<file path="src/rtl/pipe_stage_reg.sv">
// pipe_stage_reg: valid/ready pipeline stage register with one-entry skid buffer, sync flush and post-reset hold
//   clk, rst (async, active-high)  clock and reset
//   flush                          synchronous discard of all held beats (ignored during hold)
//   in_valid/in_ready/in_data      upstream handshake; in_ready is registered
//   out_valid/out_ready/out_data   downstream handshake; out_valid and out_data are registered
//   hold_active                    high while the post-reset hold window runs
module pipe_stage_reg #(
  parameter int DATA_WIDTH = 32,
  parameter int RESET_HOLD = 1,
  parameter logic [DATA_WIDTH-1:0] RESET_VALUE = '0
) (
  input  logic                  clk,
  input  logic                  rst,
  input  logic                  flush,
  input  logic                  in_valid,
  output logic                  in_ready,
  input  logic [DATA_WIDTH-1:0] in_data,
  output logic                  out_valid,
  input  logic                  out_ready,
  output logic [DATA_WIDTH-1:0] out_data,
  output logic                  hold_active
);
  localparam int CW = RESET_HOLD > 0 ? $clog2(RESET_HOLD + 1) : 1;
  localparam logic [CW-1:0] HOLD_MAX = CW'(RESET_HOLD);
  localparam logic [1:0] S_HOLD  = 2'd0;
  localparam logic [1:0] S_EMPTY = 2'd1;
  localparam logic [1:0] S_FULL  = 2'd2;
  localparam logic [1:0] S_SKID  = 2'd3;
  localparam logic [1:0] S_INIT  = RESET_HOLD > 0 ? S_HOLD : S_EMPTY;

  logic [1:0]            r_state, w_next;
  logic [CW-1:0]         r_cnt;
  logic [DATA_WIDTH-1:0] r_main, r_skid;
  logic                  r_skid_valid, r_in_ready, r_out_valid, r_hold;
  logic                  w_in_fire, w_out_fire, w_flush;

  assign w_in_fire  = in_valid & r_in_ready;
  assign w_out_fire = r_out_valid & out_ready;
  assign w_flush    = flush & (r_state != S_HOLD);

  assign in_ready    = r_in_ready;
  assign out_valid   = r_out_valid;
  assign out_data    = r_main;
  assign hold_active = r_hold;

  always_comb begin
    w_next = r_state;
    case (r_state)
      S_HOLD:  w_next = (r_cnt + 1'b1 == HOLD_MAX) ? S_EMPTY : S_HOLD;
      S_EMPTY: w_next = w_in_fire ? S_FULL : S_EMPTY;
      S_FULL:  w_next = w_out_fire ? (w_in_fire ? S_FULL : S_EMPTY) : (w_in_fire ? S_SKID : S_FULL);
      default: w_next = w_out_fire ? S_FULL : S_SKID;
    endcase
    if (w_flush) w_next = S_EMPTY;
  end

  // Handshake outputs are registered from the next state so in_ready never
  // depends combinationally on out_ready; the skid absorbs the in-flight beat.
  always_ff @(posedge clk or posedge rst) begin
    if (rst) begin
      r_state      <= S_INIT;
      r_cnt        <= '0;
      r_main       <= RESET_VALUE;
      r_skid       <= RESET_VALUE;
      r_skid_valid <= 1'b0;
      r_in_ready   <= RESET_HOLD == 0;
      r_out_valid  <= 1'b0;
      r_hold       <= RESET_HOLD > 0;
    end else begin
      r_state     <= w_next;
      r_in_ready  <= (w_next == S_EMPTY) || (w_next == S_FULL);
      r_out_valid <= (w_next == S_FULL) || (w_next == S_SKID);
      r_hold      <= w_next == S_HOLD;
      if (r_cnt != HOLD_MAX) r_cnt <= r_cnt + 1'b1;
      if (w_flush) begin
        r_main       <= RESET_VALUE;
        r_skid_valid <= 1'b0;
      end else begin
        if (w_in_fire && (r_state == S_EMPTY || w_out_fire)) r_main <= in_data;
        else if (r_skid_valid && w_out_fire) r_main <= r_skid;
        if (w_in_fire && r_state == S_FULL && !w_out_fire) begin
          r_skid       <= in_data;
          r_skid_valid <= 1'b1;
        end else if (r_skid_valid && w_out_fire) r_skid_valid <= 1'b0;
      end
    end
  end
endmodule

</file>
<file path="config.mk">
export PLATFORM = ihp-sg13g2
export DESIGN_NAME = pipe_stage_reg
export DESIGN_NICKNAME = d
export VERILOG_FILES = /design/src/rtl/pipe_stage_reg.sv
export SDC_FILE = /design/constraint.sdc
export NUM_CORES = 1
export LEC_CHECK = 0
export BUFFER_PORTS_ARGS = -buffer_cell sg13g2_buf_1
export CORE_ASPECT_RATIO = 0.5
export CORE_MARGIN = 35
export CORE_UTILIZATION = 34
export CTS_BUF_LIST = sg13g2_buf_2 sg13g2_buf_4 sg13g2_buf_8
export DETAILED_ROUTE_END_ITERATION = 10
export GPL_TIMING_DRIVEN = 0
export HOLD_SLACK_MARGIN = 0.1
export SKIP_CTS_REPAIR_TIMING = 1
export SLEW_MARGIN = 20
export SYNTH_ARGS = -nofsm -noshare
export SYNTH_HDL_FRONTEND = slang
export SYNTH_SLANG_ARGS = --single-unit
export TNS_END_PERCENT = 1
</file>
<file path="constraint.sdc">
create_clock -name clk -period 1.9 [get_ports clk]
set_input_delay 0.57 -clock clk [delete_from_list [all_inputs] [get_ports clk]]
set_output_delay 0.57 -clock clk [all_outputs]
set_load 0.01 [all_outputs]
</file>
# After elaboration in Yosys (flattened, before gate mapping)
# Cells that the tools add are included.
[totals]
regBits = 71
inputBits = 37
output_inout_bits = 35
elab_cells = 46
[classes]
n_addsub = 1
n_eq_ne = 5
muxes = 14
bitwise = 4
reduce_logical = 14
[ops]
columns = ["operator", "count"]
rows = [
  ["$mux 32", 3],
  ["$mux 1", 7],
  ["$eq 2x2->1 const B", 3],
  ["$mux 2", 3],
  ["$pmux 2 s3", 1],
  ["$reduce_bool 3->1", 2],
  ["$eq 2x1->1 const B", 2],
  ["$logic_and 1x1->1", 4],
  ["$logic_not 2->1", 2],
  ["$and 1x1->1", 3],
  ["$logic_or 1x1->1", 3],
  ["$reduce_and 2->1", 1],
  ["$reduce_bool 2->1", 1],
  ["$add 1x1->1 const B", 1],
  ["$logic_not 1->1", 1],
  ["$not 1->1", 1],
]

# Depth between registers and ports, before layout
# Gate-level depths: netlist of run 1.
[depth]
word_depth = 7
depth_mapped = 6
depth_no_buf = 4

# Worst setup path before layout of run 1
# No wires, ideal clock.
[synth_timing]
kind = "input port to flip-flop"
from = "input flush"
to = "register r_skid[0]"
setup_ns = 0.122
t_arrival_ns = 1.269
slack_ns = 0.509
cell_stages = 5
path_buffers = 1
cell_sequence = "nor2_2 > nand2_2 > nor3_2 > buf_8 > mux2_1"
[synth_via]
elab_chain_len = 3
[synth_lines]
columns = ["element", "line_no", "rtl"]
rows = [
  ["start: declaration", "14", "input logic flush,"],
  ["$and 1x1->1", "39", "assign w_flush = flush & (r_state != S_HOLD);"],
  ["$not 1->1 (no source line)", "--", ""],
  ["$reduce_and 2->1 (no source line)", "--", ""],
  ["end signal: assignment", "82", "r_skid <= in_data;"],
  ["end: declaration", "33", "logic [DATA_WIDTH-1:0] r_main, r_skid;"],
]
# Every way passes these cells.
# A chain may end at the register's enable or synchronous reset.

# Final worst setup path of run 1
[layout_timing]
from = "input out_ready"
to = "register r_skid[31]"
[layout_via]
elab_chain_len = 4
[layout_lines]
columns = ["element", "line_no", "rtl"]
rows = [
  ["start: declaration", "19", "input logic out_ready,"],
  ["$and 1x1->1", "38", "assign w_out_fire = r_out_valid & out_ready;"],
  ["$logic_not 1->1", "81", "if (w_in_fire && r_state == S_FULL && !w_out_fire) begin"],
  ["$logic_and 1x1->1", "81", ""],
  ["$reduce_and 2->1 (no source line)", "--", ""],
]
# Every way passes these cells.

==> results of run 1 <==
==> power groups by stage <==
| stage | Sequential (mW) | Combinational (mW) | Clock, mW |
|---|---|---|---|
| after floorplan | 3.15 | 0.525 | 0 |
| after global placement | 3.12 | 0.989 | 0 |
| after detailed placement | 3.12 | 1.05 | 0 |
| after CTS | 3.10 | 1.06 | 1.10 |
| after global routing | 3.15 | 1.15 | 1.16 |
| final | 3.10 | 1.02 | 1.08 |
==> sequential cells by signal, indices dropped and copies added (netlist names) <==
signal,flops
out_data,32
r_skid,32
hold_active,1
in_ready,1
out_valid,1
r_cnt,1
r_skid_valid,1
r_state,1
==> path summary, 6_finish.rpt <==
check,depth (start not counted),endpoint
max,7,r_skid[31]
min,1,r_state[0]
max reg2reg,6,r_skid[31]
min reg2reg,1,r_state[0]
max in group asynchronous,5,out_data[0]
min in group asynchronous,4,r_skid[11]
==> logic make-up after synthesis <==
| logic type | after synthesis | synth area share |
|---|---|---|
| other cells | 1 | 0.00132 |
| buf+inv | 25 | 0.0423 |
| flops | 70 | 0.625 |
| compound gates | 73 | 0.153 |
| xor+xnor | 1 | 0.00265 |
| simple gates | 47 | 0.0691 |
| mux | 32 | 0.106 |
==> cells in the final DEF (no fill, tap or decap), drive strengths merged <==
cell type and count:
nor3 1, nand3 1, inv 14, a21oi 36, nand2 36, nand2b 4, tiehi 1, and2 1
o21ai 4, mux2 32, xnor2 1, and4 1, or2 2, nor2 1, dfrbpq 70, buf 141
a221oi 33
==> routing by layer <==
metal,vias to the layer above,routed length [um]
Metal5,-,0
Metal4,0,281
Metal3,47,4920
Metal2,1111,7730
Metal1,1236,-
==> stage by stage <==
step                      instances  instance area (um^2)
final                           379                  6690
after global routing            379                  6690
after CTS                       379                  6690
after detailed placement        352                  6230
after global placement          320                  6000
after floorplan                 249                  5490
==> cell type report <==
type / count / area (um^2)
tie: 1 / 7.26
sequential: 70 / 3430
clock inverter: 10 / 54.4
multi-input combinational: 153 / 1820
inverter: 4 / 23.6
fill: 935 / 8920
timing repair buffer: 103 / 748
clock buffer: 17 / 401
buffer: 21 / 210
==> run_results.csv, run 1 <==
group,metric,value,unit
run_status,status,"complete, but fails checks",
run_status,violations,"fanout limit",
drt,drc_errors,0,
worst_setup_path,timing.rr.start,"out_valid",
worst_setup_path,cpMostUsedCell,"buf_1",
sta,drv_fanout,1,
worst_setup_path,rrSetupSlack,0.40,ns
logic_synthesis,synth_top_area_frac,0.625,
drt,viasPerCell,6.32,
sta,drv_slew,0,
worst_setup_path,crit_buf_inv,3,
clocking,tritoncts,"done",
pwr,pwr-share-comb,0.197,
clocking,cts_buffers,17,
logic_synthesis,synth_top_cell_by_area,"dfrbpq_1",
logic_synthesis,syn_avg_cell_area,22.0,um^2
pwr,vdd_ir_drop_max,4.19,mV
floorplanning,start_util,0.351,
clocking,clock_path_buffers,2,
worst_setup_path,worst-setup-path-type,"in2reg",
logic_synthesis,synth.area.top_cells,"dfrbpq_1 (63%), mux2_1 (11%), a221oi_1 (8.7%)",
logic_synthesis,synth.distinct_cells,20,
worst_setup_path,crit_arrival,1.81,ns
place,dp_slack,-0.0454,ns
clocking,insertion_delay,0.22,ns
floorplanning,io_pins,72,
sta,setup_violations,0,
grt,grt_max_degree,17,
sta,fmax,0.588,GHz
worst_setup_path,worstSetupEndpointType,"flop",
sta,hold_viol,0,
worst_setup_path,start_kind,"input pin",
drt,ant_nets,0,
floorplanning,nWellTaps,0,
logic_synthesis,synth.most_common_cell,"dfrbpq_1",
worst_setup_path,cp_max_fo,8,
grt,grt-ovfl-total,0,
worst_setup_path,cp.required,2.01,ns
run,maxCapViolCount,0,
floorplanning,core,0.0156,mm^2
grt,grt-busiest-layer,"Metal2",
logic_synthesis,synth_seq_area_share,0.625,
worst_setup_path,cp_top_family,"buffers and inverters",
pwr,p_int,4.03,mW
logic_synthesis,ys.flop_type,"dfrbpq_1",
layout,finish.utilization,0.429,
sta,period_share,0.895,
sta,tightest_slew,0.358,ns
grt,antenna_found_initial,0,
drt,wl_per_cell,34.1,um
clocking,clk_pin_slew,0.03,ns
pwr,p_leak,595,nW
sta,setup_ws,0.200,ns
place,numPortBuffers,71,
grt,use_metal3,0.0604,
drt,drtPass1Iterations,4,
pwr,seqPwrFrac,0.596,
sta,tns,0,ns
pwr,finalPower,5.20,mW
floorplanning,die_w,250,um
floorplanning,die_h,160,um
place,hpwlAfterDp,10200,um
clocking,h-tree-depth,4,
pwr,powerDensity,777,mW/mm^2
logic_synthesis,yosys-top-cells-count,"dfrbpq_1 (70), a21oi_1 (36), nand2_1 (35), a221oi_1 (33), mux2_1 (32)",
pwr,clockPowerShare,0.207,
place,globalplace.congestion,0.476,
floorplanning,die_area,0.0399,mm^2
sta,maxSlewHeadroom,0.857,
drt,drt_iter0_markers,169,
clocking,cts.sinks,70,
worst_setup_path,cp_slowest_stage_delay,0.31,ns
grt,grt_pass1_wl,19100,um
grt,grt_pass1_vias,2580,
logic_synthesis,yosysWarnings,1,
logic_synthesis,synth_nets,286,
drt,num_vias,2394,
layout,nets,408,
sta,skew,0.00365,ns
logic_synthesis,synthesis.area,0.00548,mm^2
logic_synthesis,syn_inst,249,
sta,rsz0062_at_grt,"no",
layout,syn2layout_area_growth,22.0,%
worst_hold_path,hp-class,"reg2reg",
pwr,p_sw,1.17,mW
grt,grtUsagemetal4,0,
drt,wirelength,12900,um
worst_hold_path,worstHoldStart,"out_valid",
sta,min_period,1.70,ns
worst_setup_path,crit_start,"out_ready",
floorplanning,row_count,23,
grt,grtUsageTotal,0.0435,
pwr,switching_share,0.225,
layout,n_antenna_cell,0,
worst_setup_path,cp_slowest_cell,"nor3_2",
sta,holdWs,0.299,ns
worst_setup_path,worstPathCellList,"buf_1 > nor2_2 > nand2_2 > nor3_2 > buf_8 > buf_1 > mux2_1",
layout,drive_gt1_frac,0.0765,
grt,metal2_usage,0.120,
logic_synthesis,ys_ff_latch,70,
clocking,clock-root-buffer,"buf_8",
No activity file was read; power rests on OpenSTA's default activity.
==> run 2: changes to the inputs <==
--- a/config.mk
+++ b/config.mk
@@ -5,12 +5,12 @@
 export SDC_FILE = /design/constraint.sdc
 export NUM_CORES = 1
 export LEC_CHECK = 0
-export BUFFER_PORTS_ARGS = -buffer_cell sg13g2_buf_1
 export CORE_ASPECT_RATIO = 0.5
-export CORE_MARGIN = 35
+export CORE_MARGIN = 25
 export CORE_UTILIZATION = 34
 export CTS_BUF_LIST = sg13g2_buf_2 sg13g2_buf_4 sg13g2_buf_8
 export DETAILED_ROUTE_END_ITERATION = 10
+export DONT_BUFFER_PORTS = 1
 export GPL_TIMING_DRIVEN = 0
 export HOLD_SLACK_MARGIN = 0.1
 export SKIP_CTS_REPAIR_TIMING = 1
==> run 2 against run 1 <==
Clock skew barely moved. Largest cell class unchanged. Critical path type unchanged. Power fell by 2.5%. First-iteration DRC count fell by 1.2%. Maximum frequency rose by 6.3%. Via count fell by 4.9%. Combinational power fell by 30%. Non-clock buffer count fell by 72. Routed wire length fell by 0.58%. Count of clock-buffer cells in the layout did not move. Register-to-register slack barely moved. Critical path depth fell by 1. The run still ends with fanout limit unresolved.
==> run_results.csv, run 2 (synthesized netlist as in run 1, its figures left out) <==
group,metric,value,unit
floorplanning,core,0.0156,mm^2
grt,antenna_found_initial,0,
grt,grtUsagemetal4,0.000958,
worst_setup_path,reg2reg_depth,5,
drt,drc_errors,0,
clocking,tritoncts,"done",
sta,setup_violations,0,
worst_setup_path,cp.required,2.00,ns
worst_setup_path,timing.rr.start,"out_valid",
floorplanning,nWellTaps,0,
grt,grt_max_degree,17,
worst_setup_path,crit_arrival,1.70,ns
run,maxCapViolCount,0,
clocking,cts.sinks,70,
clocking,insertion_delay,0.22,ns
sta,drv_slew,0,
place,hpwlAfterDp,10100,um
sta,hold_viol,0,
floorplanning,die_h,140,um
clocking,clock-root-buffer,"buf_8",
layout,most-common-layout-cells,"dfrbpq_1 (70), buf_1 (44), a21oi_1 (36), nand2_1 (35), a221oi_1 (33)",
pwr,powerDensity,822,mW/mm^2
place,numPortBuffers,0,
grt,grtUsageTotal,0.0547,
worst_setup_path,worstSetupEndpointType,"flop",
floorplanning,row_count,23,
floorplanning,die_area,0.0321,mm^2
clocking,clk_pin_slew,0.03,ns
worst_setup_path,endpoint,"r_skid[31]",
place,placed_area,0.00571,mm^2
layout,finish.utilization,0.396,
clocking,cts_buffers,17,
sta,tightest_slew,0.383,ns
run_status,status,"complete, but fails checks",
worst_setup_path,start_kind,"input pin",
run_status,violations,"fanout limit",
floorplanning,io_pins,72,
worst_setup_path,worst-setup-path-type,"in2reg",
worst_hold_path,worstHoldStart,"r_skid_valid",
clocking,h-tree-depth,4,
grt,grt_pass1_wl,19100,um
drt,ant_nets,0,
sta,drv_fanout,1,
sta,skew,0.00326,ns
layout,postLayoutCellArea,0.00617,mm^2
drt,drtPass1Iterations,4,
sta,period_share,0.842,
drt,viasPerCell,7.42,
worst_hold_path,hp-class,"reg2reg",
layout,drive_gt1_frac,0.0945,
grt,grt-ovfl-total,0,
clocking,clock_path_buffers,2,
worst_setup_path,rrSetupSlack,0.39,ns
drt,wirelength,12900,um
drt,wl_per_cell,41.9,um
floorplanning,die_w,230,um
pwr,p_leak,626,nW
grt,grt_pass1_vias,2404,
sta,tns,0,ns
grt,use_metal3,0.0763,
layout,n_antenna_cell,0,
worst_setup_path,crit_start,"flush",
sta,fmax,0.625,GHz
pwr,vdd_ir_drop_max,7.55,mV
layout,syn2layout_area_growth,12.4,%
grt,grt-busiest-layer,"Metal2",
pwr,finalPower,5.07,mW
sta,maxSlewHeadroom,0.847,
sta,holdWs,0.313,ns
floorplanning,start_util,0.352,
sta,min_period,1.60,ns
sta,rsz0062_at_grt,"no",
layout,nets,336,
drt,num_vias,2277,
worst_setup_path,cp_max_fo,8,
drt,drt_iter0_markers,167,
grt,metal2_usage,0.150,
layout,final_common_cell,"dfrbpq_1",
place,globalplace.congestion,0.472,
worst_setup_path,r2r-end,"r_skid[31]",
-- run 2: area by class of cell --
class	count	area [um^2]
clock inverter	10	54.4
inverter	4	23.6
clock buffer	17	401
fill	925	9400
buffer	21	210
timing repair buffer	31	225
sequential	70	3430
tie	1	7.26
multi-input combinational	153	1820
-- run 2: worst min-delay path by stage --
| stage | cells after the start | to | slack, ns |
|---|---|---|---|
| finish | 2 | r_skid_valid | 0.31 |
| global route | 1 | r_skid[22] | 0.33 |
| global placement | 2 | r_skid_valid | 0.30 |
| CTS | 2 | r_skid_valid | 0.31 |
| floorplan | 2 | r_skid_valid | 0.29 |
| detailed placement | 2 | r_skid_valid | 0.31 |
-- run 2: per-stage QoR --
stage / worst slack, ns / std cells
3_5_place_dp: 0.0714 / 280
6_report: 0.301 / 307
3_3_place_gp: 0.340 / 249
5_1_grt: 0.225 / 307
4_1_cts: 0.300 / 307
2_1_floorplan: 0.509 / 249
-- run 2: worst max-delay path, cell delays in order --
cell and delay, ns:
nor2_2 0.06, nand2_2 0.07, nor3_2 0.34, buf_8 0.17
buf_1 0.25, mux2_1 0.23
-- run 2: layer usage --
| layer | routed length, um | part of all wire |
|---|---|---|
| Metal5 | 0 | 0 |
| Metal2 | 7330 | 0.57 |
| Metal3 | 5020 | 0.39 |
| Metal4 | 513 | 0.040 |
-- run 2: power by group --
part | switching, mW | internal (mW)
Sequential | 0.376 | 2.90
Clock | 0.412 | 0.666
Combinational | 0.359 | 0.354
==> run 3: changes to the inputs <==
--- a/config.mk
+++ b/config.mk
@@ -5,6 +5,7 @@
 export SDC_FILE = /design/constraint.sdc
 export NUM_CORES = 1
 export LEC_CHECK = 0
+export ABC_AREA = 1
 export CORE_ASPECT_RATIO = 0.5
 export CORE_MARGIN = 25
 export CORE_UTILIZATION = 34
==> constraint.sdc (replaced) <==
create_clock -name clk -period 1.65 [get_ports clk]
set_input_delay 0.495 -clock clk [delete_from_list [all_inputs] [get_ports clk]]
set_output_delay 0.495 -clock clk [all_outputs]
set_load 0.01 [all_outputs]
==> run 3 against run 2 <==
The flow still finishes with violations (fanout limit). Final cell count increased by 46%. Clock power increased by 16%. Power increased by 21%. Global-route usage decreased by 0.39 points.
==> run_results.csv, run 3 <==
group,metric,value,unit
sta,drv_slew,0,
floorplanning,die_w,239,um
worst_setup_path,cp_max_fo,8,
clocking,insertion_delay,0.23,ns
clocking,clock-root-buffer,"buf_8",
layout,finish.utilization,0.395,
sta,rsz0062_at_grt,"no",
logic_synthesis,ys.flop_type,"dfrbpq_1",
logic_synthesis,synth.most_common_cell,"nand2_1",
sta,setup_violations,0,
floorplanning,core,0.0171,mm^2
floorplanning,die_area,0.0345,mm^2
pwr,p_leak,674,nW
worst_setup_path,crit_arrival,1.55,ns
grt,grt_max_degree,17,
logic_synthesis,yosys-top-cells-count,"nand2_1 (171), dfrbpq_1 (70), o21ai_1 (65), inv_1 (44), buf_4 (13)",
clocking,clock_path_buffers,2,
clocking,cts.sinks,70,
logic_synthesis,synth_top_cell_by_area,"dfrbpq_1",
logic_synthesis,syn_inst,391,
worst_setup_path,cp.required,1.74,ns
run_status,violations,"fanout limit",
layout,nets,478,
clocking,tritoncts,"done",
worst_setup_path,cp_top_family,"buffers and inverters",
drt,drt_iter0_markers,200,
sta,fmax,0.682,GHz
worst_setup_path,worst-setup-path-type,"reg2reg",
sta,skew,0.00430,ns
worst_hold_path,hp-class,"reg2reg",
worst_setup_path,worstPathCellList,"nand2_2 > inv_1 > nor2_2 > nand3_1 > buf_4 > buf_1 > buf_4 > buf_1 > nand2_1 > o21ai_1",
logic_synthesis,yosysWarnings,1,
run_status,status,"complete, but fails checks",
worst_setup_path,crit_buf_inv,5,
logic_synthesis,synth_nets,428,
layout,syn2layout_area_growth,11.3,%
grt,grt_pass1_vias,2695,
sta,maxSlewHeadroom,0.900,
layout,final_common_cell,"nand2_1",
layout,n_antenna_cell,0,
logic_synthesis,syn_avg_cell_area,15.5,um^2
worst_setup_path,cp_slowest_cell,"dfrbpq_1",
floorplanning,start_util,0.355,
place,globalplace.congestion,0.455,
drt,viasPerCell,5.74,
sta,min_period,1.47,ns
drt,ant_nets,0,
sta,tightest_slew,0.250,ns
pwr,powerDensity,909,mW/mm^2
pwr,finalPower,6.13,mW
layout,most-common-layout-cells,"nand2_1 (171), dfrbpq_1 (70), o21ai_1 (65), inv_1 (53), buf_1 (30)",
pwr,vdd_ir_drop_max,9.02,mV
worst_setup_path,start_kind,"flop",
clocking,clk_pin_slew,0.03,ns
sta,period_share,0.889,
grt,grt-ovfl-total,0,
drt,wl_per_cell,28.6,um
logic_synthesis,synth_seq_area_share,0.566,
drt,num_vias,2579,
run,maxCapViolCount,0,
logic_synthesis,ys_ff_latch,70,
clocking,cts_buffers,17,
clocking,h-tree-depth,4,
sta,tns,0,ns
place,hpwlAfterDp,10200,um
layout,drive_gt1_frac,0.111,
grt,antenna_found_initial,0,
floorplanning,nWellTaps,0,
drt,wirelength,12900,um
grt,grtUsageTotal,0.0509,
floorplanning,row_count,24,
drt,drtPass1Iterations,4,
worst_setup_path,cp_slowest_stage_delay,0.27,ns
worst_setup_path,worstSetupEndpointType,"flop",
sta,holdWs,0.282,ns
place,numPortBuffers,0,
sta,hold_viol,0,
logic_synthesis,synth.area.top_cells,"dfrbpq_1 (57%), nand2_1 (20%), o21ai_1 (9.7%)",
floorplanning,io_pins,72,
logic_synthesis,synth_top_area_frac,0.566,
logic_synthesis,synth.distinct_cells,15,
grt,grt_pass1_wl,19500,um
drt,drc_errors,0,
floorplanning,die_h,144,um
logic_synthesis,synthesis.area,0.00606,mm^2
sta,drv_fanout,1,
## run 3: changes by cell type in the layout (fill, tap and decap cells not counted), moves of 14 or more
cell,delta
a221oi_1,-33
buf_1,-14
a21oi_1,-35
inv_1,+40
nand2_1,+136
o21ai_1,+61
mux2_1,-32
## run 3: area by class of cell
class	count	area, um^2
clock inverters	10	54.4
fillers	1100	10300
inverters	44	241
tie cells	1	7.26
multi-input cells	255	2020
flip-flops and latches	70	3430
clock buffers	17	401
plain buffers	21	361
repair buffers	31	229
## run 3: logic make-up (layout without fill, tap and decap cells)
family | Yosys count | after routing | share of synthesized area
compound gates | 68 | 68 | 0.104
other cells | 1 | 1 | 0.00120
flops | 70 | 70 | 0.566
buf+inv | 65 | 123 | 0.0991
simple gates | 187 | 187 | 0.230
## run 3: stage by stage
step	instances	instance area (um^2)	worst slack, ns
2_1_floorplan	391	6060	0.340
3_3_place_gp	391	6060	0.0614
3_5_place_dp	422	6290	-0.0235
4_1_cts	449	6740	0.126
5_1_grt	449	6740	0.00257
6_report	449	6740	0.183
## run 3: worst paths after layout
check / startpoint / endpoint / cells past startpoint / slack (ns)
max in group asynchronous: rst / in_ready / 5 / 0.26
max reg2reg: out_valid / r_skid[29] / 10 / 0.18
min reg2reg: r_cnt / hold_active / 1 / 0.28
max: out_valid / r_skid[29] / 10 / 0.18
min: r_cnt / hold_active / 1 / 0.28
min in group asynchronous: rst / r_skid[31] / 3 / 0.77
## run 3: worst register-to-register path, delay by kind of cell (launching register included)
family | cells | stage delay (ns)
buf+inv | 5 | 0.72
compound gates | 1 | 0.06
simple gates | 4 | 0.29
flops | 1 | 0.27
## run 3: routing by layer
metal	up-vias	wire (um)	GRT usage	part of all wire
Metal5	-	0	0	0
Metal4	0	250	0	0.019
Metal3	45	5340	0.0771	0.42
Metal2	1161	7270	0.132	0.57
Metal1	1373	-	-	-
## run 3: where the power goes
group | internal (mW) | switching (mW)
clock | 0.767 | 0.481
combinational | 0.540 | 0.707
sequential | 3.26 | 0.382
total | 4.56 | 1.57
